[src/rtl/booth_mult_seq.sv]
// booth_mult_seq: sequential 16x16 signed radix-2 Booth multiplier.
// One add/subtract/pass step per clock on a 16-bit signed adder datapath.
// The handshake is start/busy/done, and product holds until the next accepted start.
// The adder carry-out and zero flag play no part here, so the datapath
// computes only the sum and the overflow it needs.
module booth_mult_seq #(
  parameter int unsigned N_ITER = 16
) (
  input  logic        clk,
  input  logic        rst,
  input  logic        start,
  input  logic [15:0] a,
  input  logic [15:0] b,
  output logic        busy,
  output logic        done,
  output logic [31:0] product
);

  typedef enum logic [1:0] {
    S_IDLE = 2'd0,
    S_CALC = 2'd1,
    S_DONE = 2'd2
  } state_t;

  localparam logic [4:0] LAST_CNT = 5'(N_ITER - 1);

  state_t      state_q, state_d;
  logic [15:0] acc_q, acc_d;      // A: upper half of the product
  logic [15:0] mq_q, mq_d;        // Q: multiplier / lower half of the product
  logic        q1_q, q1_d;        // Booth extra bit
  logic [15:0] mcand_q, mcand_d;  // M: multiplicand
  logic [4:0]  cnt_q, cnt_d;
  logic [31:0] product_q, product_d;

  // Adder control and step result
  logic        do_sub, do_add;
  logic        add_op, add_cin;
  logic [15:0] add_y, add_sum;
  logic        add_ov;
  logic [15:0] step_r;
  logic        step_s;
  logic [15:0] acc_next, mq_next;

  // One Booth step: select add/sub/pass, recover the true sign, then shift.
  always_comb begin
    do_sub  = mq_q[0] & ~q1_q;
    do_add  = ~mq_q[0] & q1_q;
    add_op  = do_sub;
    add_cin = do_sub;
    add_y   = add_op ? ~mcand_q : mcand_q;
    add_sum = acc_q + add_y + {15'd0, add_cin};
    add_ov  = (acc_q[15] == add_y[15]) && (add_sum[15] != acc_q[15]);
    // A+-M can overflow 16 bits; the overflow-corrected sign bit keeps the
    // arithmetic right shift exact even for M = -32768.
    if (do_sub || do_add) begin
      step_r = add_sum;
      step_s = add_sum[15] ^ add_ov;
    end else begin
      step_r = acc_q;
      step_s = acc_q[15];
    end
    acc_next = {step_s, step_r[15:1]};
    mq_next  = {step_r[0], mq_q[15:1]};
  end

  // Next-state and register updates for the IDLE/CALC/DONE sequencer.
  always_comb begin
    state_d   = state_q;
    acc_d     = acc_q;
    mq_d      = mq_q;
    q1_d      = q1_q;
    mcand_d   = mcand_q;
    cnt_d     = cnt_q;
    product_d = product_q;
    case (state_q)
      S_IDLE: begin
        if (start) begin
          mcand_d = a;
          mq_d    = b;
          acc_d   = '0;
          q1_d    = 1'b0;
          cnt_d   = '0;
          state_d = S_CALC;
        end
      end
      S_CALC: begin
        acc_d = acc_next;
        mq_d  = mq_next;
        q1_d  = mq_q[0];
        cnt_d = cnt_q + 5'd1;
        if (cnt_q == LAST_CNT) begin
          product_d = {acc_next, mq_next};
          state_d   = S_DONE;
        end
      end
      S_DONE: begin
        state_d = S_IDLE;
      end
      default: begin
        state_d = S_IDLE;
      end
    endcase
  end

  // State and datapath registers; reset aborts any operation in flight.
  always_ff @(posedge clk or posedge rst) begin
    if (rst) begin
      state_q   <= S_IDLE;
      acc_q     <= '0;
      mq_q      <= '0;
      q1_q      <= 1'b0;
      mcand_q   <= '0;
      cnt_q     <= '0;
      product_q <= '0;
    end else begin
      state_q   <= state_d;
      acc_q     <= acc_d;
      mq_q      <= mq_d;
      q1_q      <= q1_d;
      mcand_q   <= mcand_d;
      cnt_q     <= cnt_d;
      product_q <= product_d;
    end
  end

  assign busy    = (state_q != S_IDLE);
  assign done    = (state_q == S_DONE);
  assign product = product_q;

endmodule

[config.mk]
export PLATFORM = ihp-sg13g2
export DESIGN_NAME = booth_mult_seq
export DESIGN_NICKNAME = d
export VERILOG_FILES = /design/src/rtl/booth_mult_seq.sv
export SDC_FILE = /design/constraint.sdc
export NUM_CORES = 1
export LEC_CHECK = 0
export BUFFER_PORTS_ARGS = -buffer_cell sg13g2_buf_2
export CAP_MARGIN = 20
export CORE_MARGIN = 20
export CORE_UTILIZATION = 40
export CTS_CLUSTER_SIZE = 5
export DETAILED_ROUTE_END_ITERATION = 8
export PLACE_DENSITY_LB_ADDON = 0.3
export SYNTH_ARGS = -nofsm -noshare
export SYNTH_HDL_FRONTEND = slang
export SYNTH_SLANG_ARGS = --single-unit
[constraint.sdc]
create_clock -name clk -period 2.3 [get_ports clk]
set_input_delay 0 -clock clk [delete_from_list [all_inputs] [get_ports clk]]
set_output_delay 0 -clock clk [all_outputs]
set_load 0.01 [all_outputs]
[ihp-sg13g2_excerpts/config.mk]
# Excerpt of ihp-sg13g2/config.mk
# A value set with ?= is a default, which the design's own settings replace.
export DONT_USE_CELLS += \
sg13g2_lgcp_1 \
sg13g2_sighold \
sg13g2_slgcp_1 \
sg13g2_dfrbp_2
export CORE_MARGIN ?= 17.5
export PLACE_DENSITY ?= 0.65
export MIN_ROUTING_LAYER    ?= Metal2
export MAX_ROUTING_LAYER    ?= Metal5
[ihp-sg13g2_excerpts/tech.lef]
# Excerpt of ihp-sg13g2/lef/sg13g2_tech.lef
LAYER Metal1
  TYPE ROUTING ;
  DIRECTION HORIZONTAL ;
  PITCH 0.42 ;
  WIDTH 0.16 ;
END Metal1
LAYER Metal2
  TYPE ROUTING ;
  DIRECTION VERTICAL ;
  PITCH 0.48 ;
  WIDTH 0.20 ;
END Metal2
LAYER Metal3
  TYPE ROUTING ;
  DIRECTION HORIZONTAL ;
  PITCH 0.42 ;
  WIDTH 0.20 ;
END Metal3
LAYER Metal4
  TYPE ROUTING ;
  DIRECTION VERTICAL ;
  PITCH 0.48 ;
  WIDTH 0.20 ;
END Metal4
LAYER Metal5
  TYPE ROUTING ;
  DIRECTION HORIZONTAL ;
  PITCH 0.42 ;
  WIDTH 0.20 ;
END Metal5
# Excerpt of ihp-sg13g2/lef/sg13g2_stdcell.lef
SITE CoreSite
  CLASS CORE ;
  SIZE 0.48 BY 3.78 ;
END CoreSite
[ihp-sg13g2_excerpts/setRC.tcl]
# Excerpt of ihp-sg13g2/setRC.tcl
# Resistance in kohm and capacitance in pF, per um of wire. Final timing uses extracted values instead.
set_layer_rc -layer Metal2 -resistance 2.53519E-03 -capacitance 1.69121E-04
set_layer_rc -layer Metal3 -resistance 1.54329E-03 -capacitance 1.82832E-04
set_layer_rc -layer Metal4 -resistance 6.31424E-04 -capacitance 1.66454E-04
set_layer_rc -layer Metal5 -resistance 6.84051E-04 -capacitance 8.57431E-05
set_wire_rc -signal -resistance 2.07259E-03 -capacitance 1.73072E-04
set_wire_rc -clock -resistance 2.48603E-03 -capacitance 1.44812E-04
[ihp-sg13g2_excerpts/cells.lib]
/* Excerpt of the cell library that the flow read, with its values unchanged. Cells: for some kinds
   of gate, the type with the most total area after synthesis (run 1). Some cells of the worst setup
   path after layout (run 1) are included. Some of that path's arcs have their delay table, with
   only the index points near the path's slews and loads. Where several tables fit an arc's edges,
   the slowest sets its delay; tables that set no delay on this path are left out. Everything else
   is left out. */
/* ihp-sg13g2/lib/sg13g2_stdcell_typ_1p20V_25C.lib */
library (sg13g2_stdcell_typ_1p20V_25C) {
  delay_model : table_lookup;
  capacitive_load_unit (1,pf);
  leakage_power_unit : "1pW";
  time_unit : "1ns";
  voltage_unit : "1V";
  nom_temperature : 25;
  nom_voltage : 1.2;
  operating_conditions (sg13g2_stdcell_typ_1p20V_25C) {
    process : 1;
    temperature : 25;
    voltage : 1.2;
  }
  lu_table_template (TIMING_DELAY_7x7ds1) {
    variable_1 : input_net_transition;
    variable_2 : total_output_net_capacitance;
  }
  cell (sg13g2_a21oi_2) {
    area : 14.5152;
    pin (Y) {
      direction : "output";
      function : "!((A1*A2)+B1)";
      timing () {
        related_pin : "A1";
        timing_sense : negative_unate;
        timing_type : combinational;
        cell_fall (TIMING_DELAY_7x7ds1) {
          index_1 ("0.0186, 0.0966");
          index_2 ("0.001, 0.0468, 0.078");
          values ( \
            "0.0360945, 0.133629, 0.197825", \
            "0.0637239, 0.17566, 0.240317" \
          );
        }
      }
    }
    pin (A1) {
      direction : "input";
      capacitance : 0.00581304;
    }
    pin (A2) {
      direction : "input";
      capacitance : 0.00608028;
    }
    pin (B1) {
      direction : "input";
      capacitance : 0.00564011;
    }
  }
  cell (sg13g2_buf_1) {
    area : 7.2576;
    pin (X) {
      direction : "output";
      function : "A";
      timing () {
        related_pin : "A";
        timing_sense : positive_unate;
        timing_type : combinational;
        cell_rise (TIMING_DELAY_7x7ds1) {
          index_1 ("0.0966, 0.174");
          index_2 ("0.001, 0.0234");
          values ( \
            "0.0829743, 0.149228", \
            "0.103788, 0.170779" \
          );
        }
      }
    }
    pin (A) {
      direction : "input";
      capacitance : 0.00226339;
    }
  }
  cell (sg13g2_dfrbpq_1) {
    area : 48.9888;
    cell_leakage_power : 510.516;
    pin (Q) {
      direction : "output";
      function : "IQ";
    }
    pin (CLK) {
      direction : "input";
      capacitance : 0.00276968;
    }
    pin (D) {
      direction : "input";
      capacitance : 0.00141962;
    }
    pin (RESET_B) {
      direction : "input";
      capacitance : 0.00508666;
    }
    ff (IQ,IQN) {
      clear : "RESET_B'";
      clocked_on : "CLK";
      next_state : "D";
    }
  }
  cell (sg13g2_mux2_1) {
    area : 18.144;
    cell_leakage_power : 246.339;
    pin (X) {
      direction : "output";
      function : "(!S*A0)+(S*A1)";
      timing () {
        related_pin : "S";
        timing_sense : negative_unate;
        timing_type : combinational;
        when : "(A0 * !A1)";
        cell_fall (TIMING_DELAY_7x7ds1) {
          index_1 ("0.0186, 0.0966, 0.174");
          index_2 ("0.001, 0.0234");
          values ( \
            "0.138607, 0.204684", \
            "0.171992, 0.237997", \
            "0.193266, 0.259153" \
          );
        }
      }
    }
    pin (A0) {
      direction : "input";
      capacitance : 0.00278055;
    }
    pin (A1) {
      direction : "input";
      capacitance : 0.00288461;
    }
    pin (S) {
      direction : "input";
      capacitance : 0.00505031;
    }
  }
  cell (sg13g2_nand2_1) {
    area : 7.2576;
    cell_leakage_power : 81.2456;
    pin (Y) {
      direction : "output";
      function : "!(A*B)";
    }
    pin (A) {
      direction : "input";
      capacitance : 0.00288593;
    }
    pin (B) {
      direction : "input";
      capacitance : 0.00297812;
    }
  }
  cell (sg13g2_nand3_1) {
    area : 9.072;
    pin (Y) {
      direction : "output";
      function : "!(A*B*C)";
      timing () {
        related_pin : "C";
        timing_sense : negative_unate;
        timing_type : combinational;
        cell_fall (TIMING_DELAY_7x7ds1) {
          index_1 ("0.174, 0.3294");
          index_2 ("0.001, 0.0234, 0.039");
          values ( \
            "0.099889, 0.250183, 0.344842", \
            "0.123249, 0.295429, 0.395541" \
          );
        }
      }
    }
    pin (A) {
      direction : "input";
      capacitance : 0.00287977;
    }
    pin (B) {
      direction : "input";
      capacitance : 0.00300949;
    }
    pin (C) {
      direction : "input";
      capacitance : 0.00297917;
    }
  }
  cell (sg13g2_nor2b_2) {
    area : 12.7008;
    pin (Y) {
      direction : "output";
      function : "!(A+!B_N)";
      timing () {
        related_pin : "A";
        timing_sense : negative_unate;
        timing_type : combinational;
        cell_rise (TIMING_DELAY_7x7ds1) {
          index_1 ("0.0966, 0.174");
          index_2 ("0.001, 0.0468");
          values ( \
            "0.0513053, 0.202243", \
            "0.0617032, 0.235822" \
          );
        }
      }
    }
    pin (A) {
      direction : "input";
      capacitance : 0.00567165;
    }
    pin (B_N) {
      direction : "input";
      capacitance : 0.00268047;
    }
  }
  cell (sg13g2_o21ai_1) {
    area : 9.072;
    cell_leakage_power : 126.64;
    pin (Y) {
      direction : "output";
      function : "!((A1+A2)*B1)";
      timing () {
        related_pin : "A2";
        timing_sense : negative_unate;
        timing_type : combinational;
        cell_rise (TIMING_DELAY_7x7ds1) {
          index_1 ("0.0186, 0.0966");
          index_2 ("0.001, 0.0234");
          values ( \
            "0.0584838, 0.216364", \
            "0.0878974, 0.251992" \
          );
        }
      }
    }
    pin (A1) {
      direction : "input";
      capacitance : 0.00337155;
    }
    pin (A2) {
      direction : "input";
      capacitance : 0.0033406;
    }
    pin (B1) {
      direction : "input";
      capacitance : 0.00320963;
    }
  }
  cell (sg13g2_xnor2_1) {
    area : 14.5152;
    cell_leakage_power : 194.767;
    pin (Y) {
      direction : "output";
      function : "!(A^B)";
      timing () {
        related_pin : "B";
        timing_sense : positive_unate;
        timing_type : combinational;
        when : "A";
        cell_fall (TIMING_DELAY_7x7ds1) {
          index_1 ("0.0186, 0.0966");
          index_2 ("0.001, 0.0234");
          values ( \
            "0.0719399, 0.16319", \
            "0.103958, 0.197621" \
          );
        }
      }
    }
    pin (A) {
      direction : "input";
      capacitance : 0.00562179;
    }
    pin (B) {
      direction : "input";
      capacitance : 0.00508831;
    }
  }
}
After elaboration in Yosys (flattened, before gate mapping)
Index checks and enable logic that the tools add are counted.
Word-level totals
  bits in writable memories: 0
  memory bits (read-only): 0
  memories: 0
  bits in latches: 0
  register bits: 88
Operators by class
  shift operators: 0
  equality and inequality tests: 7
  mux-type cells: 14
  bitwise logic cells: 6
  order comparisons: 0
  $mul: 0
  divide/modulo/power cells: 0
  reduce and logical (&&, ||, !) cells: 9
  $add $sub $neg: 3
Operator list (number)
  $mux W16: 4
  $pmux W16 S2: 2
  $add A16 B1 Y16: 1
  $add A16 B16 Y16: 1
  $not A16 Y16: 1
  $pmux W5 S2: 1
  $reduce_and A2 Y1: 4
  $add A5 B1 Y5 const B: 1
  $eq A5 B4 Y1 const B: 1
  $mux W5: 1
  $mux W2: 2
  $ne A2 B2 Y1 const B: 2
  $pmux W2 S2: 1
  $reduce_bool A2 Y1: 2
  $and A1 B1 Y1: 2
  $eq A2 B1 Y1 const B: 1
  $eq A2 B2 Y1 const B: 1
  $logic_not A2 Y1: 1
  $mux W1: 2
  $not A1 Y1: 2
  $pmux W1 S2: 1
  $eq A1 B1 Y1: 1
  $logic_and A1 B1 Y1: 1
  $logic_or A1 B1 Y1: 1
  2 further kinds: 2

Longest topological paths before layout
Gate-level depths: netlist (run 1).
  depth in word-level cells: 10
  gate-level depth with buffers: 15
  depth with buffers taken out: 11

Least setup slack after synthesis (run 1)
OpenSTA, ideal clock, no wires.
  path type: flip-flop to flip-flop
  start: register q1_q
  end: register product_q[28], in the netlist product[28]
  arrival time: 1776 ps
  stages on the path, launching flop included: 14
  buffers on the path: 2
  clock period less this slack: 1906 ps
  setup slack: 394 ps
  required time: 2170 ps
  path through: dfrbpq_1 buf_16 nand2b_2 buf_8 mux2_1 a21o_1 and3_1 a21oi_2 a221oi_1 nand3_1 xor2_1 mux2_1 xnor2_1 o21ai_1
Between the ends
  word-level cells in the longest chain between the ends: 6
  elaborated cells on any way between the ends: 8
  those cells by class: add/sub: 2; mux: 2; bitwise: 3; reduce/logical: 1
Ends and longest elaborated chain
  start, declared: RTL line 30  | logic q1_q, q1_d;
  start signal, assigned: RTL line 119  | q1_q <= q1_d;
  $not A1 Y1: RTL line 46  | do_sub = mq_q[0] & ~q1_q;
  $and A1 B1 Y1: RTL line 46
  $mux W16: RTL line 50  | add_y = add_op ? ~mcand_q : mcand_q;
  $add A16 B16 Y16: RTL line 51  | add_sum = acc_q + add_y + {15'd0, add_cin};
  $add A16 B1 Y16: RTL line 51
  $mux W16 (*): RTL line 55  | if (do_sub || do_add) begin
  end signal, assigned: RTL line 122  | product_q <= product_d;
  end, declared: RTL line 33  | logic [31:0] product_q, product_d;
Mark *: on every way between the ends. The rest lies on a longest branch, timed or not.
A chain may end at the register's enable or synchronous reset.

Final worst setup path (run 1)
  start: register q1_q
  end: register acc_q[12]
Between the ends
  word-level cells in the longest chain between the ends: 7
  elaborated cells on any way between the ends: 9
  those cells by class: add/sub: 2; mux: 3; bitwise: 3; reduce/logical: 1
Ends and longest elaborated chain
  $not A1 Y1: RTL line 46
  $and A1 B1 Y1: RTL line 46
  $mux W16: RTL line 50
  $add A16 B16 Y16: RTL line 51
  $add A16 B1 Y16: RTL line 51
  $mux W16 (*): RTL line 55
  $pmux W16 S2 (*): RTL line 75  | case (state_q)
  end signal, assigned: RTL line 109  | acc_q <= '0;
  end signal, assigned: RTL line 117  | acc_q <= acc_d;
  end, declared: RTL line 28  | logic [15:0] acc_q, acc_d;
Marked as above.

The excerpt's cells in the synthesized netlist (run 1)
Instances and area
  dfrbpq_1: number 88, area of all instances 4311.0 µm²
  mux2_1: number 49, area of all instances 889.1 µm²
  o21ai_1: number 74, area of all instances 671.3 µm²
  xnor2_1: number 40, area of all instances 580.6 µm²
  nand2_1: number 68, area of all instances 493.5 µm²
  buf_1: number 28, area of all instances 203.2 µm²
  nand3_1: number 15, area of all instances 136.1 µm²
  a21oi_2: number 1, area of all instances 14.5 µm²
  nor2b_2: number 1, area of all instances 12.7 µm²
  other types (25): number 282, area of all instances 2795.4 µm²
  all cells: number 646, area of all instances 10107.5 µm²

Worst setup path after layout (run 1), arc by arc
Extracted parasitics: loads include the wires, and delays are computed at the effective capacitance, not at the whole load.
Start of the path
  path type: flip-flop to flip-flop
  clock arrival at the launching flip-flop: 0.2951 ns
Arc by arc
  dfrbpq_1: pins CLK to Q, transitions rise to fall, wire delay to the input 0.0000 ns, input transition 0.0286 ns, output load 0.0316 pF, arc delay 0.2320 ns
  nor2b_2: pins A to Y, transitions fall to rise, wire delay to the input 0.0003 ns, input transition 0.1022 ns, output load 0.0249 pF, arc delay 0.1315 ns
  buf_1: pins A to X, transitions rise to rise, wire delay to the input 0.0004 ns, input transition 0.1262 ns, output load 0.0070 pF, arc delay 0.1088 ns
  mux2_1: pins S to X, transitions rise to fall, wire delay to the input 0.0001 ns, input transition 0.0408 ns, output load 0.0071 pF, arc delay 0.1662 ns
  nor4_2: pins A to Y, transitions fall to rise, wire delay to the input 0.0001 ns, input transition 0.0456 ns, output load 0.0112 pF, arc delay 0.1812 ns
  and3_1: pins A to X, transitions rise to rise, wire delay to the input 0.0002 ns, input transition 0.1534 ns, output load 0.0084 pF, arc delay 0.1641 ns
  a21oi_2: pins A1 to Y, transitions rise to fall, wire delay to the input 0.0001 ns, input transition 0.0536 ns, output load 0.0240 pF, arc delay 0.1004 ns
  a221oi_1: pins A2 to Y, transitions fall to rise, wire delay to the input 0.0004 ns, input transition 0.0886 ns, output load 0.0160 pF, arc delay 0.2804 ns
  nand3_1: pins C to Y, transitions rise to fall, wire delay to the input 0.0001 ns, input transition 0.2574 ns, output load 0.0061 pF, arc delay 0.1495 ns
  xor2_1: pins B to X, transitions fall to rise, wire delay to the input 0.0000 ns, input transition 0.1063 ns, output load 0.0064 pF, arc delay 0.1125 ns
  mux2_1: pins S to X, transitions rise to fall, wire delay to the input 0.0001 ns, input transition 0.0893 ns, output load 0.0061 pF, arc delay 0.1840 ns
  xnor2_1: pins B to Y, transitions fall to fall, wire delay to the input 0.0000 ns, input transition 0.0447 ns, output load 0.0077 pF, arc delay 0.1102 ns
  o21ai_1: pins A2 to Y, transitions fall to rise, wire delay to the input 0.0000 ns, input transition 0.0738 ns, output load 0.0031 pF, arc delay 0.0944 ns
End of the path
  arrival time: 2.3121 ns
  required time: 2.4677 ns
  setup slack: 0.1556 ns

==> impl_metrics.yaml, run 1 <==
min_path:
  hold_path_startpoint: "start"
  worstHoldPathType: "in2reg"
place:
  preCtsSetupSlack_ns: 0.0341
  gpl.final_weighted_congestion: 0.530
  portBuffers: 68
  hpwl_um: 15400
sta:
  worst_clock_skew_ns: 0.00309
  worstMarginPinSlew_ns: 0.480
  setup_ws_ns: 0.156
  highest_attainable_clock_frequency_ghz: 0.466
  period_share: 0.932
  report.final.hold_viol_count: 0
  rsz0062_at_grt: "no"
  fanout_violations: 1
  final_max_slew_viol_count: 0
  report.final.setup_viol: 0
  setup-tns-final_ns: 0
  period_minus_slack_ns: 2.14
  relSlewSlack: 0.809
route:
  antenna_violating_nets_post_route: 0
  route.final.wire_length_um: 20100
  dr_drc_count: 0
  wl_metal3_um: 9210
  drtIter0Drc: 205
  drt_first_pass_iters: 4
  via_count: 4733
  routed_wire_length_per_instance_um: 25.5
  vias_cell: 6.02
  metal2Wirelength_um: 10200
  detailroute.wirelength.metal4_um: 565
logic_synthesis:
  syn-num-nets: 681
  synthCells: 646
  yosysMostFrequentCell: "dfrbpq_1"
  synthTopCellsByArea: "dfrbpq_1 (43%), mux2_1 (8.8%), o21ai_1 (6.6%)"
  ys_dominant_reg_cell: "dfrbpq_1"
  synth.cell_area_mm2: 0.0101
  synth-seq-area-share: 0.427
  synth_top_cells_by_count: "dfrbpq_1 (88), o21ai_1 (74), nand2_1 (68)"
  synth_area_per_cell_um2: 15.6
  distinct_cell_type_count_of_the_synthesized_netlist: 34
  yosysTopAreaCellShare: 0.427
  synth.largest_area_cell: "dfrbpq_1"
  yosys_register_bits: 88
  ys.warnings.count: 1
layout:
  final-seq-area_mm2: 0.00431
  layout.nets: 815
  diodes_inserted: 0
  drive_gt1_frac: 0.127
  footprint_of_the_multi_input_gates_mm2: 0.00500
  layout.core_utilization: 0.488
  fillerInstances: 1444
  synthToLayoutAreaGrowth_pct: 18.5
critical_path:
  critPathLaunchType: "flip-flop"
  critical_path_peak_fanout: 8
  cp_cell_sequence: "nor2b_2 > buf_1 > mux2_1 > nor4_2 > and3_1 > a21oi_2 > a221oi_1 > nand3_1 > xor2_1 > mux2_1 > xnor2_1 > o21ai_1"
  cp-end-kind: "flip-flop"
  r2r-start: "q1_q$_DFFE_PP0P_"
  worst_path_largest_cell_delay_ns: 0.28
  cp_data_arrival_time_ns: 2.31
  crit_start: "q1_q$_DFFE_PP0P_"
  crit_top_cell: "mux2_1"
  crit_path_top_delay_cell: "a221oi_1"
  cp_data_required_time_ns: 2.47
  path_class: "reg2reg"
status:
  failed_checks: "max-fanout violations"
  status: "finished with violations"
global_route:
  global_route_wire_length_before_repair_um: 31200
  largest_net_degree_at_the_start_of_global_routing: 17
  gr-total-overflow: 0
  grt_util_all_layers: 0.0692
  first_global_vias: 4819
  antenna_found_initial: 0
floorplan:
  die_w_um: 199
  die_y_um: 199
  placementRows: 41
  io_pins: 69
  floorplan.core_area_mm2: 0.0245
  n_tap_cell: 0
  start_util: 0.412
  die_area_mm2: 0.0396
cts:
  cts-buffers-inserted: 17
  worst_setup_hold_path_clk_slew_ns: 0.03
  clk-insertion-delay-late_ns: 0.30
  clk_path_buf_depth: 2
  number_of_clock_sinks: 88
  cts_max_level: 4
  clk_tree_root_cell: "buf_8"
  tritoncts: "done"
run:
  max_cap_violations: 0
==> per-layer routing <==
layer	track usage	vias to the layer above	share of wire
Metal1	-	2532	-
Metal2	0.167	2092	0.51
Metal3	0.115	107	0.46
Metal4	0.00124	2	0.028
Metal5	0	-	0.0015
==> critical path: cells and delay by family, from the launching register on <==
| kind | cells | cell delay (ns) |
|---|---|---|
| AO/OA/AOI/OAI | 3 | 0.47 |
| buffers and inverters | 1 | 0.11 |
| multiplexers | 2 | 0.35 |
| XOR/XNOR | 2 | 0.22 |
| flip-flops | 1 | 0.23 |
| AND/OR/NAND/NOR | 4 | 0.62 |
==> flip-flops by register name, summed over array words and instances, names as in the netlist <==
register / flops
state_q: 2
acc_q: 16
mq_q: 16
mcand_q: 16
q1_q: 1
cnt_q: 5
product: 32
==> cell families (layout without fill, tap and decap cells) <==
| kind of cell | count (synthesis) | count (layout) | share of synthesized area |
|---|---|---|---|
| XOR/XNOR | 48 | 48 | 0.0689 |
| multiplexers | 49 | 49 | 0.0880 |
| flip-flops | 88 | 88 | 0.427 |
| AND/OR/NAND/NOR | 217 | 217 | 0.184 |
| AO/OA/AOI/OAI | 155 | 155 | 0.154 |
| buffers and inverters | 89 | 229 | 0.0790 |
==> layout make-up <==
type / count / share of cell area
multi-input combinational: 469 / 0.417
timing repair buffer: 173 / 0.143
clock inverter: 8 / 0.00363
clock buffer: 17 / 0.0625
sequential: 88 / 0.360
inverter: 31 / 0.0141
==> placed cells by master, fill, tap and decap left out, drive strengths merged, types with 3 or more instances in the layout <==
cell type,count
a21o,14
a21oi,40
a221oi,12
a22oi,15
and2,30
and3,3
buf,158
dfrbpq,88
dlygate4sd3,32
inv,39
mux2,49
nand2,68
nand2b,14
nand3,15
nand4,10
nor2,37
nor2b,11
nor3,16
o21ai,74
or2,6
or3,3
xnor2,40
xor2,8
==> final timing paths <==
path	depth (start not counted)	slack (ns)	to
min	4	0.05	cnt_q[0]$_DFFE_PP0P_
max in group asynchronous	5	1.60	mq_q[10]$_DFFE_PP0P_
max reg2reg	12	0.16	acc_q[12]$_DFFE_PP0P_
min in group asynchronous	2	0.12	product[29]$_DFFE_PP0P_
min reg2reg	2	0.28	product[23]$_DFFE_PP0P_
max	12	0.16	acc_q[12]$_DFFE_PP0P_
==> metrics by stage <==
stage / instances / hold WS [ns] / instance area (µm²)
after floorplan: 646 / 0.131 / 10100
after global placement: 723 / 0.194 / 10600
after detailed placement: 723 / 0.193 / 10600
after CTS: 780 / 0.0385 / 11900
after global routing: 786 / 0.0643 / 12000
final: 786 / 0.0543 / 12000
==> timing repair <==
item	in CTS	in global routing
setup buffers	0	6
hold endpoints to repair	32	0
setup endpoints to repair	0	14
hold buffers	32	0
gates resized for setup	0	5
Power of run 1 is not shown: default switching activity piles up to over one toggle a cycle in this logic, so the estimate is an artifact.
==> run 2: changes to the inputs <==
--- a/config.mk
+++ b/config.mk
@@ -7,8 +7,10 @@
 export LEC_CHECK = 0
 export BUFFER_PORTS_ARGS = -buffer_cell sg13g2_buf_2
 export CAP_MARGIN = 20
+export CELL_PAD_IN_SITES_DETAIL_PLACEMENT = 1
+export CELL_PAD_IN_SITES_GLOBAL_PLACEMENT = 2
 export CORE_MARGIN = 20
-export CORE_UTILIZATION = 40
+export CORE_UTILIZATION = 39
 export CTS_CLUSTER_SIZE = 5
 export DETAILED_ROUTE_END_ITERATION = 8
 export PLACE_DENSITY_LB_ADDON = 0.3
==> constraint.sdc (replaced) <==
create_clock -name clk -period 2.3 [get_ports clk]
set_input_delay 0.115 -clock clk [delete_from_list [all_inputs] [get_ports clk]]
set_output_delay 0.115 -clock clk [all_outputs]
set_load 0.01 [all_outputs]
==> run 2 against run 1 <==
Effect of this change: the run still ends with max-fanout violations unresolved; hold slack worse by 0.035 ns; wire length up 16%; count of clock-buffer cells in the layout stayed put; core utilization shrank 1.3 points; critical path depth grew 2; via count increased by 5.2%; clock skew up 0.015 ns; global-route usage up 0.82 points; largest cell class unchanged; highest routed layer is now Metal4.
==> impl_metrics.yaml, run 2 (same netlist as run 1, synthesis figures left out) <==
sta:
  period_minus_slack_ns: 2.18
  rsz0062_at_grt: "yes"
  setup_ws_ns: 0.120
  report.final.setup_viol: 0
  final_max_slew_viol_count: 0
  worst_clock_skew_ns: 0.0182
  relSlewSlack: 0.846
  worstMarginPinSlew_ns: 0.387
  highest_attainable_clock_frequency_ghz: 0.459
  report.final.hold_viol_count: 0
  period_share: 0.948
  fanout_violations: 1
layout:
  synthToLayoutAreaGrowth_pct: 17.2
  final_common_cell: "dfrbpq_1"
  drive_gt1_frac: 0.147
  layout.nets: 813
  largest_register_ff_count: 32
  most-common-layout-cells: "dfrbpq_1 (85), buf_2 (83), o21ai_1 (74), buf_1 (71), nand2_1 (67)"
  diodes_inserted: 0
  fillerInstances: 1721
min_path:
  hold_path_startpoint: "a[12]"
  worstHoldPathType: "in2reg"
  hold_depth: 2
  hold_end: "mcand_q[12]$_DFFE_PP0P_"
floorplan:
  die_area_mm2: 0.0404
  die_w_um: 201
  start_util: 0.406
  die_y_um: 201
  io_pins: 69
  n_tap_cell: 0
  floorplan.core_area_mm2: 0.0249
  placementRows: 41
global_route:
  global_route_wire_length_before_repair_um: 35400
  first_global_vias: 5167
  gr-total-overflow: 0
  antenna_found_initial: 0
  largest_net_degree_at_the_start_of_global_routing: 17
  grt_util_all_layers: 0.0774
route:
  antenna_violating_nets_post_route: 0
  route.final.wire_length_um: 23200
  drtIter0Drc: 205
  via_count: 4979
  wl_metal3_um: 10200
  vias_cell: 6.35
  detailroute.wirelength.metal4_um: 370
  routed_wire_length_per_instance_um: 29.6
  metal2Wirelength_um: 12600
  dr_drc_count: 0
  drt_first_pass_iters: 4
cts:
  clk_path_buf_depth: 2
  worst_setup_hold_path_clk_slew_ns: 0.03
  cts-buffers-inserted: 17
  clk_tree_root_cell: "buf_8"
  tritoncts: "done"
  cts_max_level: 4
  number_of_clock_sinks: 88
  clk-insertion-delay-late_ns: 0.31
critical_path:
  path_class: "reg2reg"
  setup.reg_to_reg.worst_slack_ns: 0.12
  critical_path_peak_fanout: 6
  rr_worst_depth: 14
  r2r-start: "mq_q[0]$_DFFE_PP0P_"
  critPathLaunchType: "flip-flop"
  cp-end-kind: "flip-flop"
  cp_data_arrival_time_ns: 2.35
  r2r_end: "acc_q[14]$_DFFE_PP0P_"
  cp_data_required_time_ns: 2.47
status:
  failed_checks: "max-fanout violations"
  status: "finished with violations"
place:
  portBuffers: 68
  gpl.final_weighted_congestion: 0.521
  preCtsSetupSlack_ns: -0.0157
  hpwl_um: 17700
run:
  max_cap_violations: 0
[run 2: cell count changes in the layout (fill, tap and decap cells not counted), sizes merged]
cell	delta
dlygate4sd3	-17
buf	+15
[run 2: layer usage]
| metal | global-route usage | vias up | share of wire |
|---|---|---|---|
| Metal1 | - | 2536 | - |
| Metal3 | 0.124 | 78 | 0.44 |
| Metal5 | 0 | - | 0 |
| Metal2 | 0.192 | 2365 | 0.54 |
| Metal4 | 0 | 0 | 0.016 |
[run 2: critical path, cell delays in order (launching register included)]
cell      delay [ns]
dfrbpq_2        0.19
nor2b_2         0.16
buf_1           0.12
mux2_1          0.16
a221oi_1        0.14
nand3_1         0.14
buf_4           0.12
nor3_1          0.12
a221oi_1        0.06
buf_2           0.11
nand4_1         0.05
nand4_1         0.24
o21ai_1         0.18
a21o_1          0.17
nand3_1         0.08
[run 2: final cells by class]
cell class              instances  area (µm²)  area share
repair buffers                171        1540       0.130
inverters                      31         169      0.0142
clock buffers                  17         749      0.0632
multi-input cells             469        5030       0.424
clock inverters                 8        43.5     0.00368
flip-flops and latches         88        4320       0.364
[run 2: how the worst max path moves through the flow]
| stage | end | startpoint |
|---|---|---|
| finish | acc_q[14]$_DFFE_PP0P_ | mq_q[0]$_DFFE_PP0P_ |
| global route | acc_q[14]$_DFFE_PP0P_ | acc_q[9]$_DFFE_PP0P_ |
| CTS | product[27]$_DFFE_PP0P_ | mq_q[0]$_DFFE_PP0P_ |
| detailed placement | product[29]$_DFFE_PP0P_ | mq_q[0]$_DFFE_PP0P_ |
| global placement | acc_q[13]$_DFFE_PP0P_ | q1_q$_DFFE_PP0P_ |
| floorplan | product[28]$_DFFE_PP0P_ | q1_q$_DFFE_PP0P_ |
[run 2: through the flow]
| step | std cells | util | TNS (ns) | hold WS (ns) | cell area [µm²] |
|---|---|---|---|---|---|
| 2_1_floorplan | 646 | - | 0 | 0.246 | 10100 |
| 3_3_place_gp | 730 | 0.427 | 0 | 0.272 | 10600 |
| 3_5_place_dp | 730 | 0.427 | -0.0239 | 0.278 | 10600 |
| 4_1_cts | 769 | 0.468 | 0 | 0.0000619 | 11700 |
| 5_1_grt | 784 | 0.475 | -0.251 | 0.0123 | 11800 |
| 6_report | 784 | 0.475 | 0 | 0.0188 | 11800 |
[run 2: timing repair]
item / CTS / global route
setup endpoints to repair: 4 / 14
pin swaps: 0 / 19
hold endpoints to repair: 13 / 2
gates resized for setup: 0 / 14
setup buffers: 1 / 13
hold buffers: 13 / 2
Power of run 2 is left out for the same reason.
